==> src/rtl/hazard_pkg.sv <==
// Shared encodings for the pipeline hazard unit: forwarding selects, the
// mult/div occupancy FSM states, and the operand-select priority helper.
package hazard_pkg;

  localparam int CNT_W = 8;

  typedef enum logic [1:0] {
    SEL_RF = 2'd0,
    SEL_MX = 2'd1,
    SEL_WX = 2'd2
  } fwd_sel_e;

  typedef enum logic {
    IDLE = 1'b0,
    BUSY = 1'b1
  } md_state_e;

  // The younger producer (the op about to sit in M) wins over the older one.
  function automatic fwd_sel_e pick_sel(input logic rd_en, input logic hit_x,
                                        input logic hit_m);
    if (!rd_en) return SEL_RF;
    if (hit_x)  return SEL_MX;
    if (hit_m)  return SEL_WX;
    return SEL_RF;
  endfunction

endpackage

==> src/rtl/hazard_tag_stage.sv <==
// One pipeline tag register: loads d when enabled, loads an all-zero bubble
// when enabled with bubble set, and otherwise holds its contents.
module hazard_tag_stage
  import hazard_pkg::*;
#(
  parameter int W = 8
) (
  input  logic         clock,
  input  logic         reset_n,
  input  logic         en,
  input  logic         bubble,
  input  logic [W-1:0] d,
  output logic [W-1:0] q
);

  logic [W-1:0] tag_d;
  logic [W-1:0] tag_q;

  // NOTE: tag_d gets its hold value first so every path assigns it and no latch is inferred.
  always_comb begin
    tag_d = tag_q;
    if (en) tag_d = bubble ? '0 : d;
  end

  // NOTE: the tag is reset as a whole, not just its valid bit, so selects and
  // indices never carry X into the comparators after reset.
  always_ff @(posedge clock or negedge reset_n) begin
    if (!reset_n) tag_q <= '0;
    else          tag_q <= tag_d;
  end

  assign q = tag_q;

endmodule

==> src/rtl/hazard_unit.sv <==
// Hazard detection and forwarding control for a 5-stage pipeline with a
// multi-cycle mult/div unit that occupies X for MD_LATENCY cycles.
module hazard_unit
  import hazard_pkg::*;
#(
  parameter int REG_W      = 5,
  parameter int MD_LATENCY = 32,
  parameter int STATUS_REG = 30
) (
  input  logic             clock,
  input  logic             reset_n,
  input  logic             id_valid,
  input  logic [REG_W-1:0] id_rs1,
  input  logic [REG_W-1:0] id_rs2,
  input  logic             id_rs1_en,
  input  logic             id_rs2_en,
  input  logic [REG_W-1:0] id_rd,
  input  logic             id_wr_en,
  input  logic             id_wr_status,
  input  logic             id_is_load,
  input  logic             id_is_store,
  input  logic             id_is_md,
  input  logic             flush,
  output logic             stall,
  output logic [1:0]       fwd_a_sel,
  output logic [1:0]       fwd_b_sel,
  output logic             wm_fwd,
  output logic             md_busy
);

  typedef struct packed {
    logic             valid;
    logic [REG_W-1:0] rd;
    logic             wr_en;
    logic             wr_status;
    logic             is_load;
    logic             is_store;
    logic [REG_W-1:0] rs2;
    fwd_sel_e         sel_a;
    fwd_sel_e         sel_b;
  } tag_t;

  localparam int TAG_W = $bits(tag_t);

  tag_t             d_tag;
  tag_t             x_q;
  tag_t             m_q;
  tag_t             w_q;
  md_state_e        state_d, state_q;
  logic [CNT_W-1:0] cnt_d, cnt_q;
  logic             busy;
  logic             hold_x;
  logic             load_use;
  logic             d_ok;

  // Register 0 is hard-wired, so it never creates a dependency.
  function automatic logic writes(input tag_t t, input logic [REG_W-1:0] r);
    return t.valid && (r != '0) &&
           ((t.wr_en && (t.rd == r)) || (t.wr_status && (r == REG_W'(STATUS_REG))));
  endfunction

  always_comb begin
    busy   = (state_q == BUSY);
    hold_x = busy && (cnt_q != '0);

    // A store only needs rs2 in M, where W can still supply the loaded data.
    load_use = id_valid && x_q.valid && x_q.is_load &&
               ((id_rs1_en && writes(x_q, id_rs1)) ||
                (id_rs2_en && !id_is_store && writes(x_q, id_rs2)));

    stall = busy || (load_use && !flush);
    d_ok  = id_valid && !flush && !stall;

    d_tag           = '0;
    d_tag.valid     = 1'b1;
    d_tag.rd        = id_rd;
    d_tag.wr_en     = id_wr_en;
    d_tag.wr_status = id_wr_status;
    d_tag.is_load   = id_is_load;
    d_tag.is_store  = id_is_store;
    d_tag.rs2       = id_rs2;
    d_tag.sel_a     = pick_sel(id_rs1_en, writes(x_q, id_rs1), writes(m_q, id_rs1));
    d_tag.sel_b     = pick_sel(id_rs2_en, writes(x_q, id_rs2), writes(m_q, id_rs2));
  end

  always_comb begin
    state_d = state_q;
    cnt_d   = cnt_q;
    case (state_q)
      IDLE: begin
        if (d_ok && id_is_md) begin
          state_d = BUSY;
          cnt_d   = CNT_W'(MD_LATENCY - 1);
        end
      end
      BUSY: begin
        if (cnt_q == '0) state_d = IDLE;
        else             cnt_d   = cnt_q - CNT_W'(1);
      end
      default: state_d = IDLE;
    endcase
  end

  // NOTE: state flops use non-blocking assignments so every register samples
  // pre-edge values regardless of process ordering.
  always_ff @(posedge clock or negedge reset_n) begin
    if (!reset_n) begin
      state_q <= IDLE;
      cnt_q   <= '0;
    end else begin
      state_q <= state_d;
      cnt_q   <= cnt_d;
    end
  end

  // While the md op is counting down it stays in X and M receives bubbles;
  // on its last cycle it moves on to M and X takes the stall bubble.
  hazard_tag_stage #(.W(TAG_W)) u_x_stage (
    .clock  (clock),
    .reset_n(reset_n),
    .en     (!hold_x),
    .bubble (!d_ok),
    .d      (d_tag),
    .q      (x_q)
  );

  hazard_tag_stage #(.W(TAG_W)) u_m_stage (
    .clock  (clock),
    .reset_n(reset_n),
    .en     (1'b1),
    .bubble (hold_x),
    .d      (x_q),
    .q      (m_q)
  );

  hazard_tag_stage #(.W(TAG_W)) u_w_stage (
    .clock  (clock),
    .reset_n(reset_n),
    .en     (1'b1),
    .bubble (1'b0),
    .d      (m_q),
    .q      (w_q)
  );

  assign fwd_a_sel = x_q.sel_a;
  assign fwd_b_sel = x_q.sel_b;
  assign md_busy   = busy;
  assign wm_fwd    = m_q.valid && m_q.is_store && (m_q.rs2 != '0) && writes(w_q, m_q.rs2);

  // Tag fields carried down the pipe but not consulted in every stage.
  logic unused_tag_bits;
  assign unused_tag_bits = ^{x_q.is_store, x_q.rs2, m_q.is_load, m_q.sel_a, m_q.sel_b,
                             w_q.is_load, w_q.is_store, w_q.rs2, w_q.sel_a, w_q.sel_b};

endmodule
==> config.mk <==
export PLATFORM = ihp-sg13g2
export DESIGN_NAME = hazard_unit
export DESIGN_NICKNAME = d
export VERILOG_FILES = /design/src/rtl/hazard_pkg.sv /design/src/rtl/hazard_tag_stage.sv /design/src/rtl/hazard_unit.sv
export SDC_FILE = /design/constraint.sdc
export NUM_CORES = 1
export LEC_CHECK = 0
export BUFFER_PORTS_ARGS = -buffer_cell sg13g2_buf_2
export CORE_AREA = 22 22 144 147
export DETAILED_ROUTE_END_ITERATION = 8
export DIE_AREA = 0 0 166 169
export PLACE_DENSITY_LB_ADDON = 0.1
export SYNTH_ARGS = -nofsm -noshare
export SYNTH_HDL_FRONTEND = slang
export SYNTH_HIERARCHICAL = 1
export SYNTH_SLANG_ARGS = --single-unit
==> constraint.sdc <==
create_clock -name clock -period 1.21 [get_ports clock]
set_input_delay 0.0605 -clock clock [delete_from_list [all_inputs] [get_ports clock]]
set_output_delay 0.0605 -clock clock [all_outputs]
set_load 0.02 [all_outputs]
==> metrics, run 1 <==
status finished with violations; violated checks setup timing; Syn. warnings 6; GRT Total Usage 0.0489; pwr dens 489 nW/um2; Peak VDD IR 0.00414 V; CP Data Arrival Time 1.45 ns; CP endpoint stall; via count 2,145; Placed Instance Area 5690 um2; Skew-Pair Late Insertion Delay 0.23 ns; initial antenna violation count 0; final net count 398; vias in the first global route 2,390; core area 14,700 um2; RSZ-0062 raised after global routing true; logic gate share of total power 0.052; Mapped Area 5270 um2; area grow syn2layout 17.3%; reg2reg end u_x_stage/q[3]; Die Y 169 um; Detailed Route WL 9.88 mm; critical path peak fanout 4; layout cell share with drive strength beyond 1 0.310; max-fanout violation count 0; Worst setup SP type flip-flop; dpl cells 343; most common cell after layout, fill and taps aside buf_1; Final min period 1.51 ns; CP endpoint kind output port; Syn Area/Cell 20.0 um2; Pleak 563 nW; clock power share 0.219; Final period util 1.25; Worst R2R Path Depth 9; slowest cell on the critical path dfrbpq_2; CTS Buffer Depth 2; hold slack 0.0751 ns; HP Class in2reg; Cell Rows 32; H-Tree Depth 3; Crit path largest cell delay 0.20 ns; Max Clock Skew 0.00535 ns; Non-Filler Instances 377; register-to-register setup slack -0.18 ns; Die ar. 28,100 um2; die width 166 um; Antenna Nets Post-Route 0; sequential group share of total power 0.729; post-route cell area 6180 um2; Setup WS post-layout -0.298 ns; gpl congestion 0.516; fmax 663 MHz; worst-margin pin slew 0.240 ns; grt ovf 0; final-report setup violation count 29; number of DRC markers in iteration 0 70; most frequent cells in the layout 56 x buf_1, 43 x buf_2, 39 x dfrbpq_1; post-DR vias/cell 5.69; DR pass1 iterations 4; CP Cell Sequence buf_2, xnor2_1, nand4_1, o21ai_1, nand3_1, buf_1, nand2_2, a21o_1, buf_8; Sw Share 0.145; Int Pwr 2.59 mW; Psw 0.437 mW; WP data required 1.15 ns; root buf cell buf_4; TritonCTS Buffers 9; max cap viols 0; Starting Density 0.357; Port-buffer cells 32; CP Class reg2out; IO Pins 33; Setup crit start u_x_stage/q[14]; post-synthesis cell count 263; DP Wirelength 7.63 mm; # DRC 0; Slew headroom 0.904; wire length per cell 26.2 um; tap cells 0; pin count of the biggest net entering global routing 15; final hold vios 0; clk sink count 50; Clock transition at path regs 0.05 ns; worst slack, placed -0.105 ns; final-report max-slew violation count 0; reg2reg start u_x_stage/q[15]; Inserted Diodes 0; fillers 939; TritonCTS clock tree done; first-pass GRT wire length 15.4 mm
## area by class of cell
type	count	area (um2)	share of cell area
clock buffers	10	138	0.0223
clock inverters	6	32.7	0.00529
inverters	6	34.5	0.00558
repair buffers	109	1040	0.169
tie cells	4	29.0	0.00470
multi-input cells	192	2430	0.394
flip-flops and latches	50	2470	0.400
## worst min-delay path by stage
stage / start / to / cells after the start
detailed placement: reset_n / cnt_q[7] / 1
global route: id_is_load / u_x_stage/q[10] / 3
floorplan: reset_n / cnt_q[0] / 0
CTS: id_is_md / cnt_q[1] / 3
global placement: reset_n / cnt_q[7] / 1
finish: id_is_md / cnt_q[1] / 3
## critical path, delay by kind of cell (launching register included)
family,cells,cell delay (ns)
AND/OR/NAND/NOR,3,0.33
flip-flops,1,0.20
AO/OA/AOI/OAI,2,0.31
XOR/XNOR,1,0.09
buffers and inverters,3,0.30
## power groups by stage
stage / logic [mW] / registers, mW / clock network, mW
floorplan: 0.0959 / 2.24 / 0
global placement: 0.146 / 2.23 / 0
global route: 0.168 / 2.20 / 0.745
CTS: 0.150 / 2.20 / 0.693
finish: 0.156 / 2.20 / 0.663
detailed placement: 0.146 / 2.23 / 0
## state kept, by name (all words and copies together), names as in the netlist
name	cells
u_x_stage/q	19
cnt_q	8
md_busy	1
u_m_stage/q	14
u_w_stage/q	8
## per-layer routing
layer / up-vias / share of wire / track usage / wire length, um
Metal3: 21 / 0.46 / 0.0826 / 4580
Metal1: 1156 / - / - / -
Metal2: 968 / 0.53 / 0.117 / 5240
Metal5: - / 0 / 0 / 0
Metal4: 0 / 0.0061 / 0 / 60
## through the flow
| stage | utilization | TNS (ns) | power, mW |
|---|---|---|---|
| floorplan | - | -0.540 | 2.33 |
| global placement | 0.386 | -2.01 | 2.38 |
| finish | 0.419 | -4.06 | 3.02 |
| global route | 0.419 | -7.71 | 3.11 |
| detailed placement | 0.386 | -2.11 | 2.38 |
| CTS | 0.408 | -4.34 | 3.04 |
## repair_timing
item	in CTS	in global routing
pin swaps	16	10
endpoints found under the hold margin	1	0
hold buffers	1	0
endpoints found under the setup margin	32	41
setup buffers	15	6
resized for setup	13	29
Note: power is estimated with default switching activity, not from simulation.
==> run 2, diff against run 1 <==
Clock period 1.21 ns to 1.24 ns, I/O delays scaled along.
==> metrics, run 2 (synthesized netlist as in run 1, its figures left out) <==
Final period util 1.22; # DRC 0 (unchanged); status finished with violations; Cell Rows 32 (unchanged); DP Wirelength 7.57 mm (-0.80%); die width 166 um (unchanged); reg2reg start u_x_stage/q[13]; CTS Buffer Depth 2 (unchanged); Pleak 569 nW (+1.2%); CP Class reg2out; Slew headroom 0.903 (about the same); number of DRC markers in iteration 0 88 (+26%); root buf cell buf_4; hold slack 0.0377 ns (-0.0375 ns); TritonCTS Buffers 9 (unchanged); Power, Total 2.97 mW (-1.7%); fillers 931 (-0.85%); Multi-input gate area 2440 um2 (+0.15%); via count 2,107 (-1.8%); wire length per cell 27.2 um (+3.9%); gpl congestion 0.518 (+0.45%); Placed Instance Area 5630 um2 (-0.99%); Port-buffer cells 32 (unchanged); WP data required 1.18 ns (+0.03 ns); Peak VDD IR 0.00363 V (-12%); Worst Hold Launch id_is_md; grt ovf 0 (unchanged); Die ar. 28,100 um2 (unchanged); pwr dens 488 nW/um2 (-0.18%); max-fanout violation count 0 (unchanged); first-pass GRT wire length 15.2 mm (-0.75%); CP Data Arrival Time 1.45 ns (about the same); area occupied by registers 2460 um2 (-0.29%); Inserted Diodes 0 (unchanged); GRT Total Usage 0.0491 (+0.000140); violated checks setup timing; tap cells 0 (unchanged); Starting Density 0.357 (unchanged); H-Tree Depth 3 (unchanged); Max Clock Skew 0.00597 ns (+0.000623 ns); core area 14,700 um2 (unchanged); Die Y 169 um (unchanged); Skew-Pair Late Insertion Delay 0.24 ns (about the same); DR pass1 iterations 4 (unchanged); Worst setup SP type flip-flop; clk sink count 50 (unchanged); area grow syn2layout 15.5%; initial antenna violation count 0 (unchanged); most frequent cells in the layout 46 x buf_1, 43 x dfrbpq_1, 41 x buf_2; CP endpoint kind output port; final-report setup violation count 29 (unchanged); IO Pins 33 (unchanged); Setup crit start u_x_stage/q[13]; final-report max-slew violation count 0 (unchanged); most common cell after layout, fill and taps aside buf_1; post-DR vias/cell 5.79 (+1.7%); final net count 385 (-3.3%); Clock transition at path regs 0.05 ns (about the same); Setup WS post-layout -0.272 ns (+0.0264 ns); fmax 662 MHz; vias in the first global route 2,340 (-2.1%); layout cell share with drive strength beyond 1 0.299 (-0.0109); critical path peak fanout 2 (-2); worst-margin pin slew 0.242 ns (+0.00184 ns); Final min period 1.51 ns; pin count of the biggest net entering global routing 15 (unchanged); RSZ-0062 raised after global routing true; max reg flops 19 (unchanged); TritonCTS clock tree done; Detailed Route WL 9.91 mm (+0.27%); final hold vios 0 (unchanged); post-route cell area 6080 um2 (-1.6%); max cap viols 0 (unchanged); Antenna Nets Post-Route 0 (unchanged); HP Class in2reg
## run 2: metal layers
metal,vias to the layer above,wire (um),global-route usage
Metal1,1138,-,-
Metal2,963,5100,0.116
Metal3,6,4780,0.0844
Metal4,0,23,0
Metal5,-,0,0
## run 2: timing repair
| action | in CTS | in global routing |
|---|---|---|
| hold endpoints to repair | 1 | 0 |
| resized for setup | 6 | 32 |
| hold buffers | 1 | 0 |
| endpoints found under the setup margin | 30 | 37 |
| setup buffers | 7 | 3 |
| pin swaps | 10 | 7 |
## run 2: worst paths after layout
path | slack (ns) | cells past startpoint | end
worst max-delay path | -0.27 | 9 | stall
worst min-delay path | 0.04 | 3 | cnt_q[1]
worst max register to register | -0.14 | 9 | u_x_stage/q[18]
min in group asynchronous | 0.35 | 2 | cnt_q[7]
max in group asynchronous | 0.44 | 4 | u_m_stage/q[8]
worst min register to register | 0.32 | 1 | u_x_stage/q[8]
## run 2: final cells by class
type	instances	share of cell area
clock buffers	10	0.0227
clock inverters	6	0.00537
inverters	6	0.00567
multi-input cells	192	0.401
flip-flops and latches	50	0.405
tie cells	4	0.00477
repair buffers	96	0.156
## run 2: worst max-delay path, stage by stage (launching register included)
cell      delay [ns]
dfrbpq_2        0.20
xnor2_1         0.09
nand4_1         0.14
o21ai_1         0.17
nand4_1         0.16
buf_2           0.12
buf_1           0.07
nand2_1         0.04
a21o_1          0.13
buf_8           0.08
## run 2: per-stage QoR
step | setup WS [ns] | TNS, ns | utilization | cells
floorplan | -0.0202 | -0.200 | - | 265
global placement | -0.0646 | -1.09 | 0.382 | 338
detailed placement | -0.109 | -2.02 | 0.382 | 338
CTS | -0.299 | -3.06 | 0.400 | 362
global route | -0.407 | -6.72 | 0.412 | 364
finish | -0.272 | -2.83 | 0.412 | 364
## run 2: power by group
part	internal (mW)	switching [mW]
Sequential	2.15	0
Clock	0.291	0.381
Combinational	0.0794	0.0695
==> run 3, diff against run 2 <==
Settings changed: MAX_ROUTING_LAYER set to Metal4.
==> metrics, run 3 (synthesized netlist as in run 1, its figures left out) <==
final-report setup violation count 29 (unchanged); CP Data Arrival Time 1.47 ns (+0.02 ns); die width 166 um (unchanged); clk sink count 50 (unchanged); status finished with violations; final hold vios 0 (unchanged); fillers 934 (+0.32%); Non-Filler Instances 369 (+1.4%); Setup crit start u_x_stage/q[17]; Setup WS post-layout -0.288 ns (-0.0163 ns); root buf cell buf_4; CP Cell Sequence xnor2_1, nand4_1, o21ai_1, nand4_1, buf_2, buf_1, nand2_1, a21o_1, buf_8; hold slack 0.0380 ns (+0.000329 ns); most frequent cells in the layout 51 x buf_1, 41 x buf_2, 39 x dfrbpq_1; TritonCTS Buffers 9 (unchanged); violated checks setup timing; wire length per cell 27.0 um (-0.90%); Pleak 566 nW (-0.53%); pwr dens 486 nW/um2 (-0.56%); critical path peak fanout 2 (unchanged); Worst R2R Path Depth 9 (unchanged); Die Y 169 um (unchanged); GRT Total Usage 0.0686 (+0.0195); most frequent CP cell nand4_1; layout cell share with drive strength beyond 1 0.309 (+0.00949); worst slack, placed -0.109 ns (unchanged); # DRC 0 (unchanged); core area 14,700 um2 (unchanged); CTS Buffer Depth 2 (unchanged); Worst setup SP type flip-flop; CP endpoint stall; Cell Rows 32 (unchanged); DR pass1 iterations 4 (unchanged); Core Util, Final 0.416 (+0.00320); CP endpoint kind output port; Power, Total 2.98 mW (+0.21%); slowest cell on the critical path dfrbpq_2; IO Pins 33 (unchanged); Max Clock Skew 0.00821 ns (+0.00224 ns); WP data required 1.18 ns (about the same); reg2reg end u_x_stage/q[18]; Slew headroom 0.899 (-0.00455); Final period util 1.23 (+0.0132); via count 2,127 (+0.95%); CP Class reg2out; max cap viols 0 (unchanged); vias in the first global route 2,345 (+0.21%); register-to-register setup slack -0.16 ns (-0.02 ns); max-fanout violation count 0 (unchanged); H-Tree Depth 3 (unchanged); Placed Instance Area 5630 um2 (unchanged); DP Wirelength 7.57 mm (unchanged); Antenna Nets Post-Route 0 (unchanged); HP Class in2reg; worst-margin pin slew 0.254 ns (+0.0114 ns); max reg flops 19 (unchanged); setup TNS -3.39 ns (-0.564 ns); first-pass GRT wire length 15.3 mm (+0.47%); grt ovf 0 (unchanged); reg2reg start u_x_stage/q[17]; area grow syn2layout 16.4%; initial antenna violation count 0 (unchanged); final net count 390 (+1.3%); number of DRC markers in iteration 0 68 (-23%); Inserted Diodes 0 (unchanged); Final min period 1.53 ns (+0.0163 ns); dpl cells 338 (unchanged); gpl congestion 0.642 (+24%); Die ar. 28,100 um2 (unchanged); post-route cell area 6130 um2 (+0.78%); Peak VDD IR 0.00564 V (+55%); Clock transition at path regs 0.06 ns (about the same); RSZ-0062 raised after global routing true; Crit path largest cell delay 0.20 ns (about the same); post-DR vias/cell 5.76 (-0.42%); pin count of the biggest net entering global routing 15 (unchanged); Skew-Pair Late Insertion Delay 0.24 ns (about the same); TritonCTS clock tree done; Detailed Route WL 9.95 mm (+0.46%); Starting Density 0.357 (unchanged); tap cells 0 (unchanged); Port-buffer cells 32 (unchanged); most common cell after layout, fill and taps aside buf_1; final-report max-slew violation count 0 (unchanged); fmax 654 MHz (-1.1%)
## run 3: cell types whose count changed in the layout (fill, tap and decap cells not counted)
cell,previous run,this run
dfrbpq_1,43,39
nor2b_1,26,25
dfrbpq_2,7,11
nor2b_2,20,21
buf_1,46,51
## run 3: what timing repair did
item	4_1_cts	5_1_grt
endpoints found under the hold margin	1	0
gates resized for setup	6	37
pin swaps	10	8
endpoints found under the setup margin	30	37
setup buffers	7	8
hold buffers	1	0
## run 3: how the worst min path moves through the flow
stage,end,cells after the start,slack (ns),startpoint
floorplan,cnt_q[0],0,0.16,reset_n
global placement,cnt_q[7],1,0.24,reset_n
detailed placement,cnt_q[7],1,0.24,reset_n
CTS,cnt_q[1],3,0.02,id_is_md
global route,cnt_q[1],3,0.02,id_is_md
finish,cnt_q[1],3,0.04,id_is_md
## run 3: critical path, delay by kind of cell (launching register included)
family / cells / cell delay [ns]
compound gates: 2 / 0.30
xor+xnor: 1 / 0.08
buf+inv: 3 / 0.27
flops: 1 / 0.20
simple gates: 3 / 0.35
## run 3: where the power goes
group	total [mW]	switching (mW)	internal, mW
Clock	0.679	0.387	0.292
Sequential	2.15	0	2.15
Combinational	0.149	0.0698	0.0794
## run 3: metal layers
metal   global-route usage  share of wire  vias up  routed length, um
Metal5                   -              0        -                  0
Metal3              0.0841           0.48       12               4800
Metal2               0.116           0.51      968               5100
Metal4                   0         0.0048        0                 48
Metal1                   -              -     1147                  -
## run 3: cell type report
cell class                 count  area, um2  share of cell area
clock inverter                 6       32.7             0.00533
clock buffer                  10        138              0.0225
multi-input combinational    192       2440               0.398
timing repair buffer         101        985               0.161
inverter                       6       34.5             0.00562
sequential                    50       2470               0.403
tie                            4       29.0             0.00474
